[src/rtl/idma_obi_arb_pkg.sv]
// Shared types for the iDMA OBI write arbiter.
//   - Default OBI request/response structs (a, r channels).
//   - Index / count typedefs sized for the default configuration.
//   - Arbiter FSM state enum.
// Optional feature macro used by the arbiter: IDMA_OBI_WRITE_ARB_PRIO_EN
package idma_obi_arb_pkg;

  localparam int unsigned NumInpDef  = 4;
  localparam int unsigned MaxOutDef  = 4;
  localparam int unsigned AddrWidth  = 32;
  localparam int unsigned DataWidth  = 32;
  localparam int unsigned AidWidth   = 1;

  // Index width never drops below one bit so a single-bit index is still legal.
  function automatic int unsigned idx_width(input int unsigned n);
    return (n > 1) ? $clog2(n) : 1;
  endfunction

  // Enough bits to hold the values 0..m inclusive.
  function automatic int unsigned cnt_width(input int unsigned m);
    return $clog2(m + 1);
  endfunction

  typedef logic [idx_width(NumInpDef)-1:0] idx_t;
  typedef logic [cnt_width(MaxOutDef)-1:0] cnt_t;

  typedef enum logic {
    IDLE = 1'b0,
    HOLD = 1'b1
  } arb_state_e;

  typedef struct packed {
    logic [AddrWidth-1:0]   addr;
    logic                   we;
    logic [DataWidth/8-1:0] be;
    logic [DataWidth-1:0]   wdata;
    logic [AidWidth-1:0]    aid;
  } obi_a_chan_t;

  typedef struct packed {
    logic        req;
    obi_a_chan_t a;
    logic        rready;
  } obi_req_t;

  typedef struct packed {
    logic [DataWidth-1:0] rdata;
    logic [AidWidth-1:0]  rid;
    logic                 err;
  } obi_r_chan_t;

  typedef struct packed {
    logic        gnt;
    logic        rvalid;
    obi_r_chan_t r;
  } obi_rsp_t;

endpackage

[src/rtl/idma_obi_write_arb_idx_fifo.sv]
// In-order FIFO of requester indices, synchronous active-high reset.
// Ports:
//   clk, rst        clock / synchronous reset
//   push, push_data write one index (ignored when full)
//   pop             drop the head entry (ignored when empty)
//   head            current head entry
//   full, empty     occupancy flags
//   count           number of stored entries
module idma_obi_write_arb_idx_fifo #(
  parameter int unsigned Depth = 4,
  parameter int unsigned Width = 2,
  localparam int unsigned PtrW = (Depth > 1) ? $clog2(Depth) : 1,
  localparam int unsigned CntW = $clog2(Depth + 1)
) (
  input  logic            clk,
  input  logic            rst,
  input  logic            push,
  input  logic [Width-1:0] push_data,
  input  logic            pop,
  output logic [Width-1:0] head,
  output logic            full,
  output logic            empty,
  output logic [CntW-1:0] count
);

  logic [Width-1:0] mem [Depth];
  logic [PtrW-1:0]  wr_ptr, rd_ptr;
  logic [CntW-1:0]  cnt;
  logic             do_push, do_pop;

  function automatic logic [PtrW-1:0] next_ptr(input logic [PtrW-1:0] p);
    return (p == PtrW'(Depth - 1)) ? '0 : p + PtrW'(1);
  endfunction

  assign full    = (cnt == CntW'(Depth));
  assign empty   = (cnt == '0);
  assign do_push = push & ~full;
  assign do_pop  = pop & ~empty;
  assign head    = mem[rd_ptr];
  assign count   = cnt;

  always_ff @(posedge clk) begin
    if (rst) begin
      wr_ptr <= '0;
      rd_ptr <= '0;
      cnt    <= '0;
    end else begin
      if (do_push) begin
        mem[wr_ptr] <= push_data;
        wr_ptr      <= next_ptr(wr_ptr);
      end
      if (do_pop) begin
        rd_ptr <= next_ptr(rd_ptr);
      end
      if (do_push && !do_pop) begin
        cnt <= cnt + CntW'(1);
      end else if (do_pop && !do_push) begin
        cnt <= cnt - CntW'(1);
      end
    end
  end

endmodule

[src/rtl/idma_obi_write_arbiter.sv]
// Shares one OBI write manager port between NumInp iDMA write engines.
// The winner's index is pushed into an in-order FIFO on every handshake so
// that (in-order) OBI responses can be routed back to the right engine.
// Ports:
//   clk_i, rst_i  clock / synchronous active-high reset
//   inp_req_i     engine requests (NumInp)
//   inp_rsp_o     engine responses (NumInp); r is broadcast
//   mgr_req_o     shared manager request
//   mgr_rsp_i     shared manager response
//   busy_o        outstanding entries or any engine requesting
//   err_o         sticky: rvalid seen with nothing outstanding
// Config macro: IDMA_OBI_WRITE_ARB_PRIO_EN selects fixed lowest-index
// priority instead of round-robin.
module idma_obi_write_arbiter
  import idma_obi_arb_pkg::*;
#(
  parameter int unsigned NumInp         = NumInpDef,
  parameter int unsigned MaxOutstanding = MaxOutDef,
  parameter type         write_req_t    = obi_req_t,
  parameter type         write_rsp_t    = obi_rsp_t
) (
  input  logic       clk_i,
  input  logic       rst_i,
  input  write_req_t inp_req_i [NumInp],
  output write_rsp_t inp_rsp_o [NumInp],
  output write_req_t mgr_req_o,
  input  write_rsp_t mgr_rsp_i,
  output logic       busy_o,
  output logic       err_o
);

  localparam int unsigned IdxW = idx_width(NumInp);
  localparam int unsigned CntW = cnt_width(MaxOutstanding);

  arb_state_e      state_q, state_d;
  logic [IdxW-1:0] hold_q, hold_d;
  logic [IdxW-1:0] cand, sel;
  logic            any_req, forward, push;
  logic [IdxW-1:0] head;
  logic            fifo_full, fifo_empty, pop;
  logic [CntW-1:0] count;
  logic            err_q;

`ifndef IDMA_OBI_WRITE_ARB_PRIO_EN
  logic [IdxW-1:0] rr_q, rr_d;

  // Round-robin: first requester at or after the pointer, wrapping.
  always_comb begin
    cand = '0;
    for (int k = NumInp - 1; k >= 0; k--) begin
      if (inp_req_i[(int'(rr_q) + k) % NumInp].req) begin
        cand = IdxW'((int'(rr_q) + k) % NumInp);
      end
    end
  end
`else
  // Fixed priority: lowest requesting index wins.
  always_comb begin
    cand = '0;
    for (int k = NumInp - 1; k >= 0; k--) begin
      if (inp_req_i[k].req) begin
        cand = IdxW'(k);
      end
    end
  end
`endif

  always_comb begin
    any_req = 1'b0;
    for (int i = 0; i < NumInp; i++) begin
      any_req = any_req | inp_req_i[i].req;
    end
  end

  // While HOLD is active the latched index is forwarded regardless of other
  // requests, keeping the a-channel stable until gnt. A full FIFO blocks the
  // request outright, so no handshake can complete then.
  always_comb begin
    state_d = state_q;
    hold_d  = hold_q;
    push    = 1'b0;
    sel     = (state_q == HOLD) ? hold_q : cand;
    forward = 1'b0;
`ifndef IDMA_OBI_WRITE_ARB_PRIO_EN
    rr_d    = rr_q;
`endif

    if (state_q == HOLD) begin
      if (!inp_req_i[hold_q].req) begin
        state_d = IDLE;
      end else begin
        forward = ~fifo_full;
      end
    end else begin
      forward = any_req & ~fifo_full;
    end

    if (forward) begin
      if (mgr_rsp_i.gnt) begin
        push    = 1'b1;
        state_d = IDLE;
`ifndef IDMA_OBI_WRITE_ARB_PRIO_EN
        rr_d    = IdxW'((int'(sel) + 1) % NumInp);
`endif
      end else begin
        state_d = HOLD;
        hold_d  = sel;
      end
    end
  end

  // Request forwarding and response routing; rready defaults high with an
  // empty FIFO so stray responses are drained instead of stalling the bus.
  always_comb begin
    mgr_req_o        = '0;
    mgr_req_o.rready = fifo_empty ? 1'b1 : inp_req_i[head].rready;
    if (forward) begin
      mgr_req_o.req = 1'b1;
      mgr_req_o.a   = inp_req_i[sel].a;
    end
    for (int i = 0; i < NumInp; i++) begin
      inp_rsp_o[i]   = '0;
      inp_rsp_o[i].r = mgr_rsp_i.r;
    end
    if (forward) begin
      inp_rsp_o[sel].gnt = mgr_rsp_i.gnt;
    end
    if (!fifo_empty) begin
      inp_rsp_o[head].rvalid = mgr_rsp_i.rvalid;
    end
  end

  assign pop = mgr_rsp_i.rvalid & mgr_req_o.rready & ~fifo_empty;

  idma_obi_write_arb_idx_fifo #(
    .Depth (MaxOutstanding),
    .Width (IdxW)
  ) i_idx_fifo (
    .clk       (clk_i),
    .rst       (rst_i),
    .push      (push),
    .push_data (sel),
    .pop       (pop),
    .head      (head),
    .full      (fifo_full),
    .empty     (fifo_empty),
    .count     (count)
  );

  always_ff @(posedge clk_i) begin
    if (rst_i) begin
      state_q <= IDLE;
      hold_q  <= '0;
      err_q   <= 1'b0;
`ifndef IDMA_OBI_WRITE_ARB_PRIO_EN
      rr_q    <= '0;
`endif
    end else begin
      state_q <= state_d;
      hold_q  <= hold_d;
      err_q   <= err_q | (mgr_rsp_i.rvalid & fifo_empty);
`ifndef IDMA_OBI_WRITE_ARB_PRIO_EN
      rr_q    <= rr_d;
`endif
    end
  end

  assign busy_o = (count != '0) | any_req;
  assign err_o  = err_q;

endmodule

[config.mk]
export PLATFORM = ihp-sg13g2
export DESIGN_NAME = idma_obi_write_arbiter
export DESIGN_NICKNAME = d
export VERILOG_FILES = /design/src/rtl/idma_obi_arb_pkg.sv /design/src/rtl/idma_obi_write_arb_idx_fifo.sv /design/src/rtl/idma_obi_write_arbiter.sv
export SDC_FILE = /design/constraint.sdc
export NUM_CORES = 1
export LEC_CHECK = 0
export CORE_AREA = 30 30 157 160
export CTS_BUF_LIST = sg13g2_buf_8
export CTS_CLUSTER_DIAMETER = 30
export DETAILED_ROUTE_END_ITERATION = 12
export DIE_AREA = 0 0 187 190
export DONT_BUFFER_PORTS = 1
export GPL_TIMING_DRIVEN = 0
export PLACE_DENSITY = 0.8
export SLEW_MARGIN = 40
export SYNTH_ARGS = -nofsm -noshare
export SYNTH_HDL_FRONTEND = slang
export SYNTH_HIERARCHICAL = 1
export SYNTH_SLANG_ARGS = --single-unit
[constraint.sdc]
create_clock -name clk_i -period 1.61 [get_ports clk_i]
set_input_delay 0.322 -clock clk_i [delete_from_list [all_inputs] [get_ports clk_i]]
set_output_delay 0.322 -clock clk_i [all_outputs]
set_load 0.1 [all_outputs]
==> impl_metrics.tcl, run 1 <==
set metrics [dict create \
    io_buffer_count 0 \
    cp.arrival_ns 1.75 \
    skew_ns 0.002123 \
    wl_per_cell_um 58.31 \
    core_um2 16290 \
    peakVddDrop_mv 6.823 \
    clock_sinks 23 \
    cts_tree "built" \
    worst_slack_ns -0.4589 \
    p_clk_frac 0.065 \
    fin_area_um2 10410 \
    antenna_found_initial 0 \
    r2r_cells 13 \
    die_w_um 187 \
    ys.flop_type "dfrbpq_1" \
    setup_viol 74 \
    grt_max_degree 11 \
    path_clk_slew_ns 0.03 \
    antenna_left 0 \
    rows 34 \
    htreeDepth 2 \
    dp_worst_setup_slack_ns -1.433 \
    yosysUniqueCellTypes 39 \
    intPower_uw 2544 \
    n_tap_cell 0 \
    syn_inst 604 \
    synth_top_area_share 0.2410 \
    grt_overflow_total 0 \
    slew_violations 0 \
    cp_max_fo 8 \
    dp.final_hpwl_um 34820 \
    clk_latency_ns 0.14 \
    ys_seq_area_frac 0.1373 \
    finalCritPeriodShare 1.285 \
    cts_inserted_buffers 5 \
    synthTopCellsByArea "mux2_1 24%, dfrbpq_1 14%, buf_1 12%, mux2_2 11%, a22oi_1 9.3%" \
    area_delta_synth_final_pct 26.86 \
    gp_congestion 0.7947 \
    netlist_area_um2 8208 \
    leakagePower_uw 0.4943 \
    cts-root-buf "buf_8" \
    crit_path_cell_trace "nand2b_2 -> and2_1 -> a221oi_1 -> buf_8 -> buf_16 -> buf_16 -> buf_16 -> buf_16 -> buf_16 -> mux2_1 -> a22oi_1 -> inv_4" \
    start_kind "flip-flop" \
    synth.most_common_cell "buf_1" \
    clk_path_buf_depth 2 \
    slew_headroom 0.7208 \
    final_cells 698 \
    nNetsFinal 1025 \
    drv_cap 0 \
    grt_pass1_vias 4529 \
    drt_wl_total_um 40700 \
    grt_usage 0.1370 \
    required_ns 1.29 \
    die_h_um 190 \
    dieArea_um2 35530 \
    drive_above_1_share 0.3281 \
    critical-path-max-stage-delay_ns 0.19 \
    worst_path_max_delay_cell "dfrbpq_2" \
    place_area_um2 8930 \
    max_freq_ghz 0.4833 \
    drt-pass1-iter-count 4 \
    run_status "finished with violations" \
    io_pins 544 \
    synth_seq_cells 23 \
    drv_fanout 0 \
    timing.final.crit_period_ns 2.069 \
    vias 4938 \
    yosys_warnings 4 \
    switching_share 0.5516 \
    place_inst 658 \
    hp-class "in2reg" \
    p_comb_frac 0.771 \
    seqPwrFrac 0.164 \
    syn_area_per_cell_um2 13.59 \
    grt_pass1_wl_um 49950 \
    worst_pin_slew_ns 0.7000 \
    drtIter0Drc 597 \
    final_hold_viol_count 0 \
    start_util 0.5040 \
    critical_path_class "reg2out" \
    drc_errors 0 \
    vias_per_cell 7.074 \
    timing.hold.ws_ns 0.2311 \
    worstHoldPathCells 1 \
    violations "negative setup slack" \
    cp-end-kind "primary output" \
    crit_top_cell "buf_16" \
    switching_power_uw 3130 \
    p_per_area_nw_per_um2 544.9 \
    synth_top_area_cell "mux2_1" \
    yosys-top-cells-count "138 x buf_1, 109 x mux2_1, 79 x inv_1" \
    n_antenna_cell 0 \
    rsz0062_at_grt "true" \
    fillers 741 \
]
## final cells by class
| class | count | area (um^2) | area share |
|---|---|---|---|
| sequential | 23 | 1136 | 0.1091 |
| tie | 23 | 166.9 | 0.01603 |
| inverter | 80 | 834.6 | 0.08015 |
| multi-input combinational | 325 | 4774 | 0.4584 |
| clock inverter | 1 | 5.443 | 0.0005227 |
| timing repair buffer | 74 | 1564 | 0.1502 |
| clock buffer | 5 | 117.9 | 0.01133 |
| buffer | 167 | 1814 | 0.1742 |
## placed cells by master, fill, tap and decap left out, types with 3 or more instances in the layout
master / netlist / routed
buf_1: 138 / 163
mux2_1: 109 / 109
a22oi_1: 70 / 70
inv_4: 0 / 70
mux2_2: 44 / 44
buf_8: 22 / 42
buf_16: 7 / 25
tiehi: 2 / 23
dfrbpq_1: 23 / 18
o21ai_1: 11 / 11
nor2_1: 15 / 11
a21oi_1: 9 / 9
nand2_1: 9 / 9
buf_4: 3 / 8
buf_2: 4 / 8
inv_1: 79 / 7
and2_1: 6 / 6
nor3_2: 1 / 6
nor2b_1: 6 / 5
nor2_2: 1 / 5
dfrbpq_2: 0 / 5
nand2b_1: 5 / 4
nand3_1: 3 / 3
nand3b_1: 3 / 3
inv_2: 1 / 3
a221oi_1: 3 / 3
mux4_1: 3 / 3
nor3_1: 8 / 3
and3_1: 3 / 3
## metal layers
layer / up-vias / share of wire / GRT usage / wire length, um
Metal3: 340 / 0.44 / 0.2100 / 17800
Metal5: - / 0.0028 / 0 / 113
Metal2: 2461 / 0.50 / 0.3413 / 20350
Metal1: 2125 / - / - / -
Metal4: 12 / 0.060 / 0.01053 / 2433
## timing repair
| item | 4_1_cts | 5_1_grt |
|---|---|---|
| pin swaps | 58 | 35 |
| setup endpoints to repair | 96 | 89 |
| hold buffers | 0 | 0 |
| resized for setup | 139 | 31 |
| setup buffers | 27 | 11 |
## cells by family (layout without fill, tap and decap cells)
| logic type | after synthesis | in the layout | synth area share |
|---|---|---|---|
| AOI/OAI and AO/OA | 95 | 95 | 0.1233 |
| buffers and inverters | 254 | 327 | 0.2870 |
| muxes | 156 | 156 | 0.3620 |
| xor gates and xnor gates | 4 | 4 | 0.007076 |
| other | 2 | 23 | 0.001769 |
| DFF | 23 | 23 | 0.1373 |
| and+or+nand+nor | 70 | 70 | 0.08159 |
## critical path: cells and delay by family (launching register included)
kind | cells | cell delay [ns]
buffers and inverters | 7 | 0.66
and+or+nand+nor | 2 | 0.18
DFF | 1 | 0.19
muxes | 1 | 0.17
AOI/OAI and AO/OA | 2 | 0.38
## registers in the layout (all words and copies together), names as in the netlist, named ones only
register,cells
i_idx_fifo/mem,8
i_idx_fifo/count,3
hold_q,2
i_idx_fifo/rd_ptr,2
i_idx_fifo/wr_ptr,2
rr_q,2
err_o,1
state_q,1
## power groups by stage
stage | logic [uW] | clock network [uW] | registers [uW]
6_report | 4380 | 369 | 929
5_1_grt | 4470 | 400 | 936
4_1_cts | 4180 | 376 | 930
3_5_place_dp | 3800 | 0 | 934
3_3_place_gp | 3710 | 0 | 931
2_1_floorplan | 3410 | 0 | 921
## final timing paths
check	from	endpoint	slack, ns
worst max-delay path	rr_q[0]$_SDFFE_PP0P_	mgr_req_o[23]	-0.46
worst min-delay path	rst_i	rr_q[0]$_SDFFE_PP0P_	0.23
worst max register to register	i_idx_fifo/count[1]$_SDFFE_PP0P_	i_idx_fifo/mem[2][0]$_DFFE_PP_	0.09
worst min register to register	i_idx_fifo/mem[3][1]$_DFFE_PP_	i_idx_fifo/mem[3][1]$_DFFE_PP_	0.32
## metrics by stage
stage               total power (uW)  setup TNS, ns    util
floorplan                       4332         -2.428       -
global placement                4642         -11.28  0.5336
detailed placement              4739         -87.63  0.5484
CTS                             5483         -27.10  0.6168
global route                    5810         -33.57  0.6394
finish                          5674         -26.11  0.6394
Note: power is estimated with default switching activity, not from simulation.
==> run 2, diff against run 1 <==
- SKIP_CTS_REPAIR_TIMING: unset -> 1
==> run 2 against run 1 <==
The flow still finishes with violations (negative setup slack). Fmax up 0.66%. Global-route usage down 0.91 points. Register-to-register slack worse by 0.10 ns. Utilization down 0.95 points. Sequential share of layout area up 0.16 points. Total power down 1.7%. Critical endpoint is now mgr_req_o[13].
==> impl_metrics.tcl, run 2 (synthesis gave the netlist of run 1 again) <==
set metrics [dict create \
    grt_overflow_total 0 \
    grt.busiest_layer "Metal2" \
    critical_path_class "reg2out" \
    dieArea_um2 35530 \
    run_status "finished with violations" \
    route.metal3.wl_um 17880 \
    p_per_area_nw_per_um2 543.8 \
    antenna_found_initial 0 \
    drv_fanout 0 \
    worst_path_max_delay_cell "a221oi_1" \
    area_delta_synth_final_pct 24.98 \
    finalCritPeriodShare 1.277 \
    final_cells 698 \
    io_pins 544 \
    clock_sinks 23 \
    p_comb_frac 0.767 \
    switching_share 0.5566 \
    grt_usage 0.1279 \
    n_tap_cell 0 \
    gp_congestion 0.7947 \
    leakagePower_uw 0.4980 \
    drt_wl_total_um 39960 \
    cp_max_fo 8 \
    violations "negative setup slack" \
    place_area_um2 8930 \
    setup_viol 77 \
    cts-root-buf "buf_8" \
    drc_errors 0 \
    worst-path-buf-inv 6 \
    peakVddDrop_mv 7.499 \
    clk_latency_ns 0.14 \
    vias 4873 \
    wl_per_cell_um 57.24 \
    io_buffer_count 0 \
    switching_power_uw 3105 \
    drive_above_1_share 0.3281 \
    rsz0062_at_grt "true" \
    n_antenna_cell 0 \
    timing.final.crit_period_ns 2.055 \
    final_hold_viol_count 0 \
    skew_ns 0.003153 \
    worst_pin_slew_ns 0.6853 \
    vias_per_cell 6.981 \
    critical-path-max-stage-delay_ns 0.21 \
    path_clk_slew_ns 0.03 \
    core_um2 16290 \
    grt_pass1_wl_um 46650 \
    cp.arrival_ns 1.73 \
    wl_metal2_um 19720 \
    grtUsagemetal2 0.3183 \
    start_util 0.5040 \
    largest_reg_flops 8 \
    die_h_um 190 \
    timing.hold.ws_ns 0.2294 \
    drtIter0Drc 732 \
    mostFrequentLayoutCells "164 x buf_1, 109 x mux2_1, 70 x a22oi_1, 70 x inv_4, 44 x mux2_2" \
    final_util 0.6299 \
    metal3_usage 0.2024 \
    grt_max_degree 11 \
    place_inst 658 \
    grt_pass1_vias 4320 \
    slew_headroom 0.7267 \
    seqPwrFrac 0.167 \
    dp.final_hpwl_um 34820 \
    fillers 769 \
    htreeDepth 2 \
    cts_inserted_buffers 5 \
    drv_cap 0 \
    metal4RoutedLength_um 2313 \
    hp-class "in2reg" \
    slew_violations 0 \
    cts_tree "built" \
    grt.metal4_usage 0.002229 \
    intPower_uw 2473 \
    cp-end-kind "primary output" \
    final_common_cell "buf_1" \
    clk_path_buf_depth 2 \
    drt-pass1-iter-count 5 \
    path_delay_family "buffers and inverters" \
    rows 34 \
    worst_slack_ns -0.4454 \
    regMostFlops "i_idx_fifo/mem" \
    max_freq_ghz 0.4865 \
    crit_path_cell_trace "nand2b_2 -> and2_1 -> a221oi_1 -> buf_8 -> buf_16 -> buf_1 -> buf_8 -> buf_16 -> mux2_1 -> a22oi_1 -> inv_4" \
    required_ns 1.29 \
    start_kind "flip-flop" \
    nNetsFinal 1025 \
    fin_area_um2 10260 \
    p_clk_frac 0.067 \
    antenna_left 0 \
    die_w_um 187 \
]
run 2: final cells by class:
type,count,area (um^2),area share
plain buffers,173,1947,0.1898
inverters,80,834.6,0.08136
clock inverters,1,5.443,0.0005306
multi-input cells,325,4777,0.4657
tie cells,23,166.9,0.01627
clock buffers,5,117.9,0.01150
flip-flops and latches,23,1136,0.1107
repair buffers,68,1274,0.1242
run 2: power groups by stage:
stage | Sequential (uW) | Combinational [uW] | Clock [uW]
global placement | 931 | 3710 | 0
finish | 929 | 4280 | 372
global route | 936 | 4380 | 400
CTS | 928 | 3810 | 376
detailed placement | 934 | 3800 | 0
floorplan | 921 | 3410 | 0
run 2: worst paths after layout:
path / start / slack, ns / cells after the start / to
max: rr_q[0]$_SDFFE_PP0P_ / -0.45 / 11 / mgr_req_o[13]
min: rst_i / 0.23 / 1 / rr_q[0]$_SDFFE_PP0P_
max reg2reg: state_q$_SDFF_PP0_ / -0.01 / 13 / i_idx_fifo/mem[2][1]$_DFFE_PP_
min reg2reg: i_idx_fifo/mem[3][1]$_DFFE_PP_ / 0.32 / 1 / i_idx_fifo/mem[3][1]$_DFFE_PP_
run 2: through the flow:
stage,setup WS (ns),total power [uW],setup TNS [ns]
floorplan,-0.1590,4332,-2.428
global placement,-0.2786,4642,-11.28
detailed placement,-1.433,4739,-87.63
CTS,-1.533,5115,-96.24
global route,-0.5575,5717,-36.11
finish,-0.4454,5578,-27.98
run 2: per-layer routing:
metal   part of all wire  vias to the layer above
Metal1                 -                     2125
Metal2              0.49                     2423
Metal3              0.45                      317
Metal4             0.058                        8
Metal5            0.0012                        -
==> run 3, diff against run 2 <==
- CORE_AREA: 30 30 157 160 -> unset
- CORE_MARGIN: unset -> 30
- CORE_UTILIZATION: unset -> 55
- DIE_AREA: 0 0 187 190 -> unset
- PLACE_DENSITY: 0.8 -> 0.84
- SYNTH_HIERARCHICAL: 1 -> unset
==> run 3 against run 2 <==
Clock-buffer cell count is the same. Non-clock buffer count rose by 45. Critical endpoint is now inp_rsp_o[107]. Hold slack better by 0.075 ns. The flow still finishes with violations (negative setup slack). Area after synthesis rose by 3.7%.
==> impl_metrics.tcl, run 3 <==
set metrics [dict create \
    run_status "finished with violations" \
    violations "negative setup slack" \
    n_antenna_cell 0 \
    synthTopCellsByArea "mux2_1 16%, buf_1 15%, dfrbpq_1 13%, a21o_1 11%, nand3b_1 11%" \
    wl_per_cell_um 55.10 \
    mostFrequentLayoutCells "204 x buf_1, 77 x mux2_1, 74 x o21ai_1, 71 x nand3b_1, 71 x a21oi_1" \
    die_w_um 184.4 \
    syn_inst 695 \
    antenna_left 0 \
    final.setup.tns_ns -30.31 \
    syn_area_per_cell_um2 12.25 \
    p_clk_frac 0.048 \
    seqPwrFrac 0.141 \
    drive_above_1_share 0.2370 \
    intPower_uw 3022 \
    endpoint "inp_rsp_o[107]" \
    setup_viol 75 \
    grt_pass1_wl_um 54630 \
    place_inst 770 \
    peakVddDrop_mv 12.04 \
    cp_max_fo 8 \
    p_comb_frac 0.811 \
    grt_max_degree 11 \
    drv_cap 0 \
    yosys-top-cells-count "175 x buf_1, 80 x a21oi_1, 77 x mux2_1" \
    drt-pass1-iter-count 5 \
    finalCritPeriodShare 1.304 \
    synth_seq_cells 23 \
    max_freq_ghz 0.4762 \
    slew_headroom 0.6375 \
    final_hold_viol_count 0 \
    synth_top_area_share 0.1641 \
    yosysUniqueCellTypes 36 \
    r2r_setup_slack_ns 0.10 \
    path_depth 11 \
    dp.final_hpwl_um 39200 \
    grt_pass1_vias 5322 \
    drt_wl_total_um 44410 \
    ys_seq_area_frac 0.1323 \
    start_util 0.5684 \
    largest_reg_flops 8 \
    switching_power_uw 4762 \
    clk_path_buf_depth 2 \
    rsz0062_at_grt "true" \
    worstReg2RegStart "hold_q[1]$_SDFFE_PP0P_" \
    r2r_cells 9 \
    worst-path-buf-inv 6 \
    critical_path_class "reg2out" \
    skew_ns 0.002532 \
    cts_tree "built" \
    cts-root-buf "buf_8" \
    synth_comb_area_leader "compound AO/OA/AOI/OAI gates" \
    critical-path-max-stage-delay_ns 0.52 \
    synth_compound_area_frac 0.2806 \
    die_h_um 184.4 \
    clk_latency_ns 0.14 \
    vias_per_cell 7.367 \
    switching_share 0.6117 \
    final_cells 806 \
    path_clk_slew_ns 0.03 \
    reg2reg_to "i_idx_fifo.count[2]$_SDFFE_PP0P_" \
    n_tap_cell 0 \
    synth_top_area_cell "mux2_1" \
    antenna_found_initial 0 \
    start_kind "flip-flop" \
    drc_errors 0 \
    final_common_cell "buf_1" \
    synth-xor-area-share 0.01364 \
    cts_inserted_buffers 5 \
    io_pins 544 \
    vias 5938 \
    dp_worst_setup_slack_ns -0.9981 \
    drtIter0Drc 610 \
    htreeDepth 2 \
    hp-start "mgr_rsp_i[34]" \
    synth_mux_area_frac 0.1820 \
    netlist_area_um2 8515 \
    worst_path_max_delay_cell "nor3_2" \
    gp_congestion 0.8027 \
    io_buffer_count 0 \
    dieArea_um2 34010 \
    required_ns 1.29 \
    cp-end-kind "primary output" \
    worst_pin_slew_ns 0.9088 \
    grt_usage 0.1545 \
    drv_fanout 0 \
    nNetsFinal 1133 \
    leakagePower_uw 0.3855 \
    hp-class "in2reg" \
    area_delta_synth_final_pct 21.84 \
    cp.arrival_ns 1.78 \
    yosys.area_share.simple 0.1807 \
    timing.hold.ws_ns 0.3041 \
    path_delay_family "simple AND/OR/NAND/NOR gates" \
    clock_sinks 23 \
    yosys_warnings 1 \
    regMostFlops "i_idx_fifo.mem" \
    worst_slack_ns -0.4901 \
    rows 32 \
    ys.flop_type "dfrbpq_1" \
    crit_top_cell "buf_16" \
    cp-startpoint "rr_q[1]$_SDFFE_PP0P_" \
    p_per_area_nw_per_um2 750.4 \
    grt_overflow_total 0 \
    crit_path_cell_trace "a21oi_2 -> o21ai_1 -> a221oi_1 -> buf_2 -> or2_1 -> buf_8 -> buf_16 -> buf_16 -> buf_16 -> buf_16 -> nor3_2" \
    slew_violations 0 \
    timing.final.crit_period_ns 2.100 \
    core_um2 14980 \
    synth.most_common_cell "buf_1" \
]
==> run 3: metrics by stage <==
stage	area [um^2]	util	total power, uW
floorplan	8874	-	6097
global placement	8874	0.5924	6629
detailed placement	9259	0.6181	6825
CTS	9382	0.6263	7214
global route	10370	0.6926	7994
finish	10370	0.6926	7785
==> run 3: how the worst min path moves through the flow <==
stage	endpoint	slack, ns	cells past startpoint
floorplan	i_idx_fifo.mem[1][0]$_DFFE_PP_	0.28	2
global placement	i_idx_fifo.mem[0][0]$_DFFE_PP_	0.30	2
detailed placement	i_idx_fifo.mem[0][1]$_DFFE_PP_	0.30	2
CTS	err_o$_SDFF_PP0_	0.30	2
global route	err_o$_SDFF_PP0_	0.32	2
finish	err_o$_SDFF_PP0_	0.30	2
==> run 3: logic make-up after synthesis <==
logic type,after synthesis
flops,23
other cells,1
buf+inv,211
simple gates,139
mux,81
xor+xnor,8
compound gates,232
==> run 3: per-layer routing <==
layer | track usage | vias to the layer above | routed length (um)
Metal5 | 0 | - | 102
Metal4 | 0.008461 | 14 | 2876
Metal3 | 0.2448 | 443 | 19630
Metal2 | 0.3800 | 2933 | 21800
Metal1 | - | 2548 | -
==> run 3: cell type report <==
| type | count | area (um^2) |
|---|---|---|
| clock buffer | 5 | 117.9 |
| timing repair buffer | 83 | 1139 |
| inverter | 8 | 47.17 |
| buffer | 203 | 1923 |
| sequential | 23 | 1130 |
| fill | 691 | 4605 |
| tie | 23 | 166.9 |
| clock inverter | 1 | 5.443 |
| multi-input combinational | 460 | 5844 |
==> run 3: worst register-to-register path: cells and delay by family (launching register included) <==
family	cells	stage delay, ns
compound gates	1	0.06
buf+inv	3	0.31
simple gates	3	0.37
flops	1	0.22
mux	2	0.45
==> run 3: power by group through the flow <==
stage	clock network [uW]	registers, uW	logic (uW)
after global routing	397	1110	6490
after CTS	380	1100	5740
after detailed placement	0	1100	5720
final	374	1100	6310
after floorplan	0	1080	5020
after global placement	0	1100	5530
